**src/rtl/demultiplex_register_if.sv**
```systemverilog
// rtl/demultiplex_register_if.sv - write/read-back bundle for the demultiplexing slot register
interface demultiplex_register_if #(
    parameter int Width       = 8,
    parameter int AddressSize = 2
);
    localparam int N = 2 ** AddressSize;

    logic [Width-1:0]       D;
    logic [AddressSize-1:0] S;
    logic                   Auto;
    logic                   Write;
    logic                   Consume;
    logic                   Ready;
    logic [Width*N-1:0]     Q;
    logic [N-1:0]           Valid;
    logic [AddressSize-1:0] Pointer;
    logic                   Full;
    logic                   Done;

    modport master (
        output D, S, Auto, Write, Consume,
        input  Ready, Q, Valid, Pointer, Full, Done
    );

    modport slave (
        input  D, S, Auto, Write, Consume,
        output Ready, Q, Valid, Pointer, Full, Done
    );
endinterface

```
**src/rtl/demultiplex_register.sv**
```systemverilog
// rtl/demultiplex_register.sv - distributes input words into 2**AddressSize registered slots
module demultiplex_register #(
    parameter int Width       = 8,
    parameter int AddressSize = 2
) (
    input  logic Clock,
    input  logic Reset,
    demultiplex_register_if.slave bus
);
    localparam int N = 2 ** AddressSize;

    logic [Width*N-1:0]     q_q, q_d;
    logic [N-1:0]           valid_q, valid_d;
    logic [N-1:0]           slot_sel;
    logic [AddressSize-1:0] pointer_q, pointer_d;
    logic [AddressSize-1:0] addr;
    logic                   full_q, full_d;
    logic                   done_q, done_d;
    logic                   ready;
    logic                   accept;

    always_comb begin
        ready  = bus.Auto ? (!full_q || bus.Consume) : 1'b1;
        accept = bus.Write && ready;

        // Consume rewinds the auto pointer before the same-cycle write lands
        if (!bus.Auto)
            addr = bus.S;
        else if (bus.Consume)
            addr = '0;
        else
            addr = pointer_q;

        slot_sel       = '0;
        slot_sel[addr] = accept;

        valid_d   = (bus.Consume ? '0 : valid_q) | slot_sel;
        pointer_d = bus.Consume ? '0 : pointer_q;
        if (accept && bus.Auto)
            pointer_d = addr + 1'b1;

        q_d = q_q;
        for (int i = 0; i < N; i++) begin
            if (slot_sel[i])
                q_d[i*Width +: Width] = bus.D;
        end

        full_d = &valid_d;
        done_d = full_d && !full_q;
    end

    always_ff @(posedge Clock or negedge Reset) begin
        if (!Reset) begin
            q_q       <= '0;
            valid_q   <= '0;
            pointer_q <= '0;
            full_q    <= 1'b0;
            done_q    <= 1'b0;
        end else begin
            q_q       <= q_d;
            valid_q   <= valid_d;
            pointer_q <= pointer_d;
            full_q    <= full_d;
            done_q    <= done_d;
        end
    end

    assign bus.Ready   = ready;
    assign bus.Q       = q_q;
    assign bus.Valid   = valid_q;
    assign bus.Pointer = pointer_q;
    assign bus.Full    = full_q;
    assign bus.Done    = done_q;
endmodule
```
**src/flat_wrapper.sv**
```systemverilog
// flat-port wrapper written by rule: the top's interface ports become plain ports
module demultiplex_register_flat 
#(
    parameter int Width       = 8,
    parameter int AddressSize = 2
)
  (Clock, Reset, bus_D, bus_S, bus_Auto, bus_Write, bus_Consume, bus_Ready, bus_Q, bus_Valid, bus_Pointer, bus_Full, bus_Done);
  demultiplex_register_if #(.Width(Width), .AddressSize(AddressSize)) bus_i ();
  input  logic Clock;
  input  logic Reset;
  input wire logic [$bits(bus_i.D)-1:0] bus_D;
  input wire logic [$bits(bus_i.S)-1:0] bus_S;
  input wire logic [$bits(bus_i.Auto)-1:0] bus_Auto;
  input wire logic [$bits(bus_i.Write)-1:0] bus_Write;
  input wire logic [$bits(bus_i.Consume)-1:0] bus_Consume;
  output wire logic [$bits(bus_i.Ready)-1:0] bus_Ready;
  output wire logic [$bits(bus_i.Q)-1:0] bus_Q;
  output wire logic [$bits(bus_i.Valid)-1:0] bus_Valid;
  output wire logic [$bits(bus_i.Pointer)-1:0] bus_Pointer;
  output wire logic [$bits(bus_i.Full)-1:0] bus_Full;
  output wire logic [$bits(bus_i.Done)-1:0] bus_Done;
  assign bus_i.D = bus_D;
  assign bus_i.S = bus_S;
  assign bus_i.Auto = bus_Auto;
  assign bus_i.Write = bus_Write;
  assign bus_i.Consume = bus_Consume;
  assign bus_Ready = bus_i.Ready;
  assign bus_Q = bus_i.Q;
  assign bus_Valid = bus_i.Valid;
  assign bus_Pointer = bus_i.Pointer;
  assign bus_Full = bus_i.Full;
  assign bus_Done = bus_i.Done;
  demultiplex_register #(.Width(Width), .AddressSize(AddressSize)) u_core (.Clock(Clock), .Reset(Reset), .bus(bus_i));
endmodule
```
**config.mk**
```make
export PLATFORM = asap7
export DESIGN_NAME = demultiplex_register_flat
export DESIGN_NICKNAME = d
export VERILOG_FILES = /design/src/rtl/demultiplex_register_if.sv /design/src/rtl/demultiplex_register.sv /design/src/flat_wrapper.sv
export SDC_FILE = /design/constraint.sdc
export NUM_CORES = 1
export LEC_CHECK = 0
export BUFFER_PORTS_ARGS = -buffer_cell BUFx2_ASAP7_75t_R
export CORE_MARGIN = 1
export CORE_UTILIZATION = 46
export CORNER = TC
export DETAILED_ROUTE_END_ITERATION = 12
export GPL_ROUTABILITY_DRIVEN = 0
export PLACE_DENSITY_LB_ADDON = 0.08
export SETUP_SLACK_MARGIN = 20.0
export SLEW_MARGIN = 40
export SYNTH_ARGS = -nofsm -noshare
export SYNTH_HDL_FRONTEND = slang
export SYNTH_SLANG_ARGS = --single-unit
```
**constraint.sdc**
```tcl
# times in ps, capacitances in fF
create_clock -name Clock -period 380 [get_ports Clock]
set_clock_uncertainty 20 [all_clocks]
set_input_delay 76 -clock Clock [delete_from_list [all_inputs] [get_ports Clock]]
set_output_delay 76 -clock Clock [all_outputs]
set_load 2 [all_outputs]
```
Yosys cells after proc, flatten, opt, wreduce, memory -nomap -nowiden. Cells that the tools add are included.

Multiplexer cells: 7. Bitwise gates (word level): 2. Reductions and logical operators: 7. Order comparisons: 2. $add $sub $neg: 1.

Operator list (number): $mux W2 (3); $and A4 B4 Y4 (1); $logic_and A1 B1 Y1 (4); $mux W4 (1); $or A4 B4 Y4 (1); $reduce_and A4 Y1 (1); $lt A2 B3 Y1 const B (1); $add A2 B1 Y2 const B (1); $demux W1 S2 (1); $ge A2 B1 Y1 const B (1); $mux W1 (2); $logic_not A1 Y1 (1); $logic_or A1 B1 Y1 (1).

Register bits after elaboration: 40. Input port bits: 15. Word-level logic and storage cells: 27. Output and inout bits: 41.

Depth between registers and ports, before layout. Gate-level depths: netlist of run 1.

Word-level depth: 10. Mapped depth: 8. Mapped depth without buffers: 5.

Least setup slack after synthesis of run 1. Ideal clock, no wire load.

Path type: input to register. Start: input bus_Auto. End: register u_core.q_q[6] (netlist: u_core.bus.Q[6]). Path buffers: 3. Required time: 341.2 ps. Library setup time: 18.8 ps. Stages: 8. Setup slack: 83.3 ps. Arrival: 258.0 ps. Cell sequence: BUFx4f -> INVx3 -> AO21x1 -> OR4x1 -> BUFx6f -> BUFx12f -> NAND2x1 -> OA21x2.

Longest elaborated chain between the ends: 6. Elaborated cells on any way between the ends: 9. Classes of those cells: order compare: 2; mux: 4; bitwise: 1; reduce/logical: 2.

Ends and longest elaborated chain: start: declaration (line flat_wrapper.sv:13) `input wire logic [$bits(bus_i.Auto)-1:0] bus_Auto;`; $mux W2 (line demultiplex_register.sv:27) `if (!bus.Auto)`; $lt A2 B3 Y1 (not written as such) / $ge A2 B1 Y1 (equally long branches) (line demultiplex_register.sv:35) `slot_sel[addr] = accept;`; $logic_and A1 B1 Y1 (not written as such) (line demultiplex_register.sv:35); $mux W1 (not written as such) (line demultiplex_register.sv:35); $demux W1 S2 (line demultiplex_register.sv:35); $and A4 B4 Y4 (no line) *; end signal: assignment (line demultiplex_register.sv:60) `q_q <= q_d;`; end: declaration (line demultiplex_register.sv:12) `logic [Width*N-1:0] q_q, q_d;`.

Mark *: on every way between the ends. The rest lies on a longest branch, timed or not. A chain may end at the register's enable or synchronous reset.

Final worst setup path of run 1.
Start: register u_core.pointer_q[0] (netlist: u_core.bus.Pointer[0]). End: register u_core.q_q[24] (netlist: u_core.bus.Q[24]).

Longest elaborated chain between the ends: 7. Elaborated cells on any way between the ends: 8. Classes of those cells: order compare: 2; mux: 4; bitwise: 1; reduce/logical: 1.

Ends and longest elaborated chain: start: declaration (line demultiplex_register.sv:15) `logic [AddressSize-1:0] pointer_q, pointer_d;`; start signal: assignment (line demultiplex_register.sv:62) `pointer_q <= pointer_d;`; $mux W2 *; $mux W2 * (line demultiplex_register.sv:27); $lt A2 B3 Y1 (not written as such) / $ge A2 B1 Y1 (equally long branches) (line demultiplex_register.sv:35); $logic_and A1 B1 Y1 (not written as such) (line demultiplex_register.sv:35); $mux W1 (not written as such) (line demultiplex_register.sv:35); $demux W1 S2 * (line demultiplex_register.sv:35); $and A4 B4 Y4 (no line) *.

Marks and branches as above.

==> summary.json, run 1 <==
{
  "worst_path_max_delay_cell": "DFFASRHQNx1",
  "postLayoutSetupSlackWorst_ps": 75.16,
  "clk_pin_slew_worst_paths_ps": 35,
  "total_power_density_per_cell_area_nw_per_um2": 9331,
  "clock_tree.buffer_depth": 2,
  "mean_cell_area_of_the_mapped_netlist_um2": 0.1498,
  "synth.ff_latch_count": 40,
  "finish.utilization_pct": 57.91,
  "netSwitchingPower_uw": 110.8,
  "grt_pass1_vias": 1850,
  "detailroute.via_count": 1979,
  "groute.usage.overall_pct": 6.858,
  "synth_sequential_area_ratio_pct": 52.18,
  "routed_wire_length_per_instance_um": 1.517,
  "cp_max_fo": 16,
  "detail_route.iter0.violations": 53,
  "regToRegEndpoint": "u_core.bus.Q[24]",
  "die_h_um": 9.947,
  "unrepaired_setup_endpoints_after_global_routing": "no",
  "final.period_utilization_pct": 80.22,
  "grt_start_max_net_pins": 41,
  "dominantRegCellSynth": "DFFASRHQNx1",
  "power.total_uw": 333.6,
  "syn2layout_area_growth_pct": 23.03,
  "drt.antenna.violating_nets": 0,
  "totalNegativeSetupSlack_ps": 0,
  "post_synth_instance_area_um2": 29.06,
  "multi_input_gate_area_um2": 10.37,
  "rrSetupSlack_ps": 75,
  "pint_uw": 222.8,
  "core_area_um2": 61.73,
  "netlist-cell-type-count": 29,
  "clock.fmax_mhz": 3280,
  "timing.final.hold_violations": 0,
  "worst_path_most_repeated_cell": "OR2x6",
  "fillcell_total": 375,
  "global_route_wire_length_before_repair_um": 861,
  "dpl_cell_area_um2": 35.11,
  "detailedPlacementHpwl_um": 394.5,
  "cts_tree": "built",
  "share_clk_of_total_power_pct": 19.4,
  "avgViaCountPerCell": 5.720,
  "worstHoldStart": "bus_D[4]",
  "route.detailed.drc": 0,
  "detailroute.wirelength.m3_um": 224,
  "drt_wl_total_um": 525,
  "worst_skew_pair.late_latency_ps": 52,
  "end_kind": "register",
  "worst-slew-pin-transition_ps": 178.0,
  "synth_cells": 194,
  "overflow": 0,
  "maximum_ir_drop_on_the_vdd_rail_mv": 2.073,
  "port_buffers": 55,
  "power.combinational.fraction_pct": 34.1,
  "root_buffer": "BUFx2",
  "critical_path.startpoint": "u_core.bus.Pointer[0]",
  "wl_m2_um": 208,
  "m4_length_um": 65,
  "final_period_minus_worst_setup_slack_ps": 304.8,
  "crit_path_max_incr_delay_ps": 80,
  "ctsHoldBuffers": 0,
  "worst_path_cell_chain": "OR2x6 > OR2x6 > AO221x1 > BUFx3 > NAND2x1 > OA21x2",
  "timing.rr.start": "u_core.bus.Pointer[0]",
  "critical_path_arrival_ps": 322,
  "pre_cts_slack_ps": 39.30,
  "diodes": 0,
  "finalMaxSlewViolations": 0,
  "outcome": "finished, final reports clean",
  "cp-start-kind": "register",
  "clock-sinks": 40,
  "final_area_um2": 35.75,
  "die_area_um2": 98.94,
  "die-width_um": 9.947,
  "synth_async_sr_flop_share_pct": 100.0,
  "crit_required_ps": 397,
  "leakagePower_uw": 0.02305,
  "power.share.sequential_pct": 46.5,
  "placement_rows": 29,
  "h-tree-depth": 2,
  "post-cts-setup-buffers": 0,
  "io_pins": 56,
  "max_capacitance_violation_count": 0,
  "ff2ff_path_depth": 6,
  "cts_resizes": 0,
  "yosys_warnings": 1,
  "initial_core_util_pct": 47.07,
  "report.final.setup_viol": 0,
  "power_switching_share_pct": 33.20,
  "drt_pre_antenna_iters": 2,
  "drive_gt1_share_pct": 35.42,
  "crit_path_end": "u_core.bus.Q[24]",
  "regArea_um2": 15.16,
  "numCtsBuffers": 5,
  "hold_path_class": "in2reg",
  "crit_type": "reg2reg",
  "nets": 303,
  "worst_slew_margin_rel_pct": 44.37
}
-- kinds of logic after synthesis --
kind of cell    count (synthesis)  share of synthesized area (%)
compound gates                 49                          18.62
buf+inv                        52                          11.99
other cells                     1                         0.1505
xor+xnor                        2                          1.104
simple gates                   50                          15.96
flops                          40                          52.18
-- how the worst min path moves through the flow --
stage	to	slack, ps	cells after the start
final	u_core.bus.Q[12]	25	2
after global routing	u_core.bus.Q[10]	21	2
after CTS	u_core.bus.Q[26]	23	2
after detailed placement	u_core.bus.Valid[0]	43	1
after global placement	u_core.bus.Valid[3]	43	1
after floorplan	u_core.bus.Done	35	0
-- synth_stat cells (2+ instances only) --
cell type | instances | area, µm²
BUFx6f | 3 | 0.4374
AO21x1 | 11 | 0.9623
AOI211x1 | 2 | 0.3499
OR2x6 | 2 | 0.3499
OA211x2 | 2 | 0.2333
AND2x2 | 2 | 0.1750
OA21x2 | 25 | 2.552
OR3x1 | 4 | 0.3499
OAI21x1 | 4 | 0.4666
NAND2x1 | 27 | 2.362
BUFx12f | 3 | 0.7873
AND3x1 | 8 | 0.6998
DFFASRHQNx1 | 40 | 15.16
BUFx4f | 2 | 0.2333
INVx1 | 41 | 1.793
XNOR2x2 | 2 | 0.3208
NOR2x1 | 4 | 0.3499
-- metrics by stage --
step                std cells  hold slack, ps
detailed placement        339           43.48
global route              346           20.56
CTS                       346           22.93
floorplan                 233           34.84
finish                    346           25.09
global placement          339           42.82
-- cell type report --
cell class	count	share of cell area (%)
clock buffer	7	1.794
tie	40	4.894
timing repair buffer	57	11.70
sequential	40	42.41
inverter	43	5.465
tap	58	4.731
multi-input combinational	101	29.00
-- critical path: cells and delay by family (launching register included) --
kind | cells | cell delay, ps
buffers and inverters | 1 | 40
AND/OR/NAND/NOR | 3 | 82
AO/OA/AOI/OAI | 2 | 63
flip-flops | 1 | 80
-- metal layers --
metal / share of wire [%] / vias to the layer above / global-route usage (%)
M3: 43 / 130 / 11.84
M5: 5.1 / 0 / 2.718
M6: 0 / 0 / 0
M4: 12 / 37 / 3.309
M2: 40 / 1062 / 16.23
M7: 0 / - / 0
M1: - / 750 / -
-- cell usage in the layout (no fill, tap or decap) --
cell type and count:
INVx4 1, OAI21x1 4, BUFx2 61, AO221x1 1
AOI21x1 1, BUFx10 1, OA211x2 2, AND4x1 1
OR2x6 2, OR4x1 1, NAND2x1 27, AND2x2 2
AND3x1 8, AO211x2 1, AOI211x1 2, AO32x1 1
OA21x2 25, TIEHIx1 40, NAND2x2 1, AO31x2 1
INVx1 41, DFFASRHQNx1 40, OR3x1 4, AO21x1 11
XNOR2x2 2, BUFx3 2, INVx3 1, NOR2x1 4
-- sequential cells by signal, indices dropped and copies added, names as in the netlist --
signal              flops
u_core.bus.Pointer      2
u_core.bus.Full         1
u_core.bus.Valid        4
u_core.bus.Q           32
u_core.bus.Done         1
-- power by group through the flow --
stage	Sequential (µW)	Combinational (µW)	Clock, µW
2_1_floorplan	157	81.0	0
3_3_place_gp	159	114	0
3_5_place_dp	159	115	0
4_1_cts	155	115	66.0
5_1_grt	157	121	69.7
6_report	155	114	64.7
(Power assumes the default switching activity.)
==> inputs of run 2 (changes only) <==
ABC_AREA = 1   (was unset)
clock period = 250 ps   (was 380 ps; I/O delays follow)
==> run 2 against run 1 <==
Compared with the run above:
- the run now ends with setup timing unresolved
- first-iteration DRC count decreased by 72%
- sequential power increased by 45%
- critical path depth decreased by 2
- die area decreased by 0.16%
- largest cell class unchanged
- design area increased by 23%
- combinational power increased by 150%
- critical path type is now reg2out
- non-clock buffer count increased by 62
- register-to-register slack got worse by 88 ps
- final cell count increased by 21%
- count of clock-buffer cells in the layout unchanged
==> summary.json, run 2 <==
{
  "fin_cells": 420,
  "worst_path_most_repeated_cell": "BUFx3",
  "worst_path_cell_chain": "NOR2x2 > BUFx3 > NAND2x1 > BUFx3",
  "mean_cell_area_of_the_mapped_netlist_um2": 0.1443,
  "worst_slew_margin_rel_pct": 80.31,
  "leakagePower_uw": 0.03267,
  "share_clk_of_total_power_pct": 15.2,
  "detailedPlacementHpwl_um": 393.3,
  "route.detailed.drc": 0,
  "diodes": 0,
  "timing.final.hold_violations": 0,
  "drt.antenna.violating_nets": 0,
  "post-place-cells": 363,
  "maximum_ir_drop_on_the_vdd_rail_mv": 3.318,
  "totalNegativeSetupSlack_ps": -210.1,
  "ys_top_cells_by_count": "50 x INVx1, 40 x DFFASRHQNx1, 25 x NOR2x1, 21 x AO21x1, 19 x NAND2x1",
  "total_power_density_per_cell_area_nw_per_um2": 13670,
  "netSwitchingPower_uw": 209.7,
  "overflow": 0,
  "synth_cells": 201,
  "clock_tree.buffer_depth": 2,
  "power.combinational.fraction_pct": 47.4,
  "crit_type": "reg2out",
  "avgViaCountPerCell": 5.038,
  "synth_sequential_area_ratio_pct": 52.29,
  "post_synth_instance_area_um2": 29.00,
  "rrSetupSlack_ps": -13,
  "drt_wl_total_um": 534,
  "pint_uw": 389.4,
  "yosys_warnings": 1,
  "final.period_utilization_pct": 107.1,
  "largest_register_ffs": 32,
  "worst_skew_pair.late_latency_ps": 54,
  "numCtsBuffers": 5,
  "die-width_um": 9.939,
  "grt_pass1_vias": 1973,
  "clock.fmax_mhz": 3735,
  "crit_required_ps": 180,
  "die_h_um": 9.939,
  "most-common-layout-cells": "80 x BUFx3, 40 x INVx1, 40 x DFFASRHQNx1, 40 x TIEHIx1, 37 x BUFx2",
  "final_common_cell": "BUFx3",
  "global_route_wire_length_before_repair_um": 876,
  "report.final.setup_viol": 34,
  "power.total_uw": 599.1,
  "postLayoutSetupSlackWorst_ps": -17.71,
  "drt_pre_antenna_iters": 3,
  "violations": "setup timing",
  "worst_path_max_delay_cell": "DFFASRHQNx1",
  "placement_rows": 29,
  "nets": 376,
  "grt_start_max_net_pins": 33,
  "netlist-cell-type-count": 21,
  "cp-start-kind": "register",
  "synth_area_leaders": "DFFASRHQNx1 52%, INVx1 7.5%, NOR2x1 7.5%",
  "synth.ff_latch_count": 40,
  "synth.largest_area_cell": "DFFASRHQNx1",
  "synth_async_sr_flop_share_pct": 100.0,
  "port_buffers": 55,
  "groute.usage.overall_pct": 6.898,
  "end_kind": "output port",
  "clk_pin_slew_worst_paths_ps": 37,
  "drive_gt1_share_pct": 49.45,
  "root_buffer": "BUFx2",
  "detail_route.iter0.violations": 15,
  "worst-slew-pin-transition_ps": 63.02,
  "power_switching_share_pct": 35.00,
  "cp_max_fo": 2,
  "ctsHoldBuffers": 11,
  "h-tree-depth": 2,
  "io_pins": 56,
  "max_capacitance_violation_count": 0,
  "crit_path_max_incr_delay_ps": 77,
  "outcome": "finished, violations left",
  "cts_tree": "built",
  "finalMaxSlewViolations": 0,
  "die_area_um2": 98.78,
  "dominantRegCellSynth": "DFFASRHQNx1",
  "synthDominantCellAreaShare_pct": 52.29,
  "critical_path_arrival_ps": 198,
  "core_area_um2": 61.73,
  "routed_wire_length_per_instance_um": 1.271,
  "detailroute.via_count": 2116,
  "initial_core_util_pct": 46.98,
  "synth.most_common_cell": "INVx1",
  "final_period_minus_worst_setup_slack_ps": 267.7,
  "clock-sinks": 40,
  "syn2layout_area_growth_pct": 51.13,
  "power.share.sequential_pct": 37.4,
  "hold_path_class": "in2reg",
  "unrepaired_setup_endpoints_after_global_routing": "yes"
}
## run 2: per-stage QoR
stage / hold slack [ps] / worst slack (ps) / area [µm²] / utilization [%]
4_1_cts: 0.9937 / -18.74 / 40.97 / 66.37
2_1_floorplan: 8.837 / -14.21 / 31.01 / -
3_5_place_dp: 31.42 / -27.41 / 37.06 / 60.04
6_report: 3.224 / -17.71 / 43.83 / 71.00
3_3_place_gp: 31.70 / -24.58 / 37.06 / 60.04
5_1_grt: -1.097 / -27.18 / 43.83 / 71.00
## run 2: layout make-up
class / count / area, µm²
inverter: 53 / 2.552
multi-input combinational: 102 / 11.45
timing repair buffer: 119 / 10.61
tie: 40 / 1.750
clock buffer: 7 / 0.5103
fill: 373 / 17.90
tap: 58 / 1.691
clock inverter: 1 / 0.1021
sequential: 40 / 15.16
## run 2: kinds of logic after synthesis
| logic type | after synthesis | synth area share (%) |
|---|---|---|
| flip-flops | 40 | 52.29 |
| XOR/XNOR | 1 | 0.5530 |
| buffers and inverters | 59 | 12.47 |
| AND/OR/NAND/NOR | 59 | 20.36 |
| other | 1 | 0.1508 |
| AO/OA/AOI/OAI | 41 | 14.18 |
## run 2: what timing repair did
item                       4_1_cts  5_1_grt
resized for setup               39       33
hold endpoints to repair        31        1
pin swaps                       26       13
cloned                           3        0
setup endpoints to repair       57       74
setup buffers                   14       21
## run 2: worst paths after layout
path	from	depth (start not counted)	endpoint
worst max-delay path	u_core.bus.Full	4	bus_Ready
worst min register to register	u_core.bus.Q[24]	2	u_core.bus.Q[24]
max in group asynchronous	Reset	4	u_core.bus.Pointer[0]
worst min-delay path	bus_Consume	3	u_core.bus.Pointer[1]
worst max register to register	u_core.bus.Full	7	u_core.bus.Q[30]
min in group asynchronous	Reset	4	u_core.bus.Full
## run 2: worst max-delay path, delay by kind of cell, from the launching register on
kind	cells	cell delay [ps]
buf+inv	2	40
flops	1	77
simple gates	2	26
## run 2: power groups by stage
| stage | Sequential, µW | Combinational, µW | Clock, µW |
|---|---|---|---|
| global placement | 231 | 195 | 0 |
| global route | 226 | 297 | 98.6 |
| detailed placement | 231 | 197 | 0 |
| floorplan | 228 | 134 | 0 |
| finish | 224 | 284 | 91.0 |
| CTS | 224 | 238 | 93.9 |
## run 2: metal layers
metal	vias up	part of all wire [%]	wire length, µm	track usage [%]
M2	1130	38	201	14.88
M1	866	-	-	-
M4	38	7.9	42	2.936
M3	82	49	263	13.52
M6	0	0	0	0
M5	0	4.7	25	2.545
M7	-	0	0	0
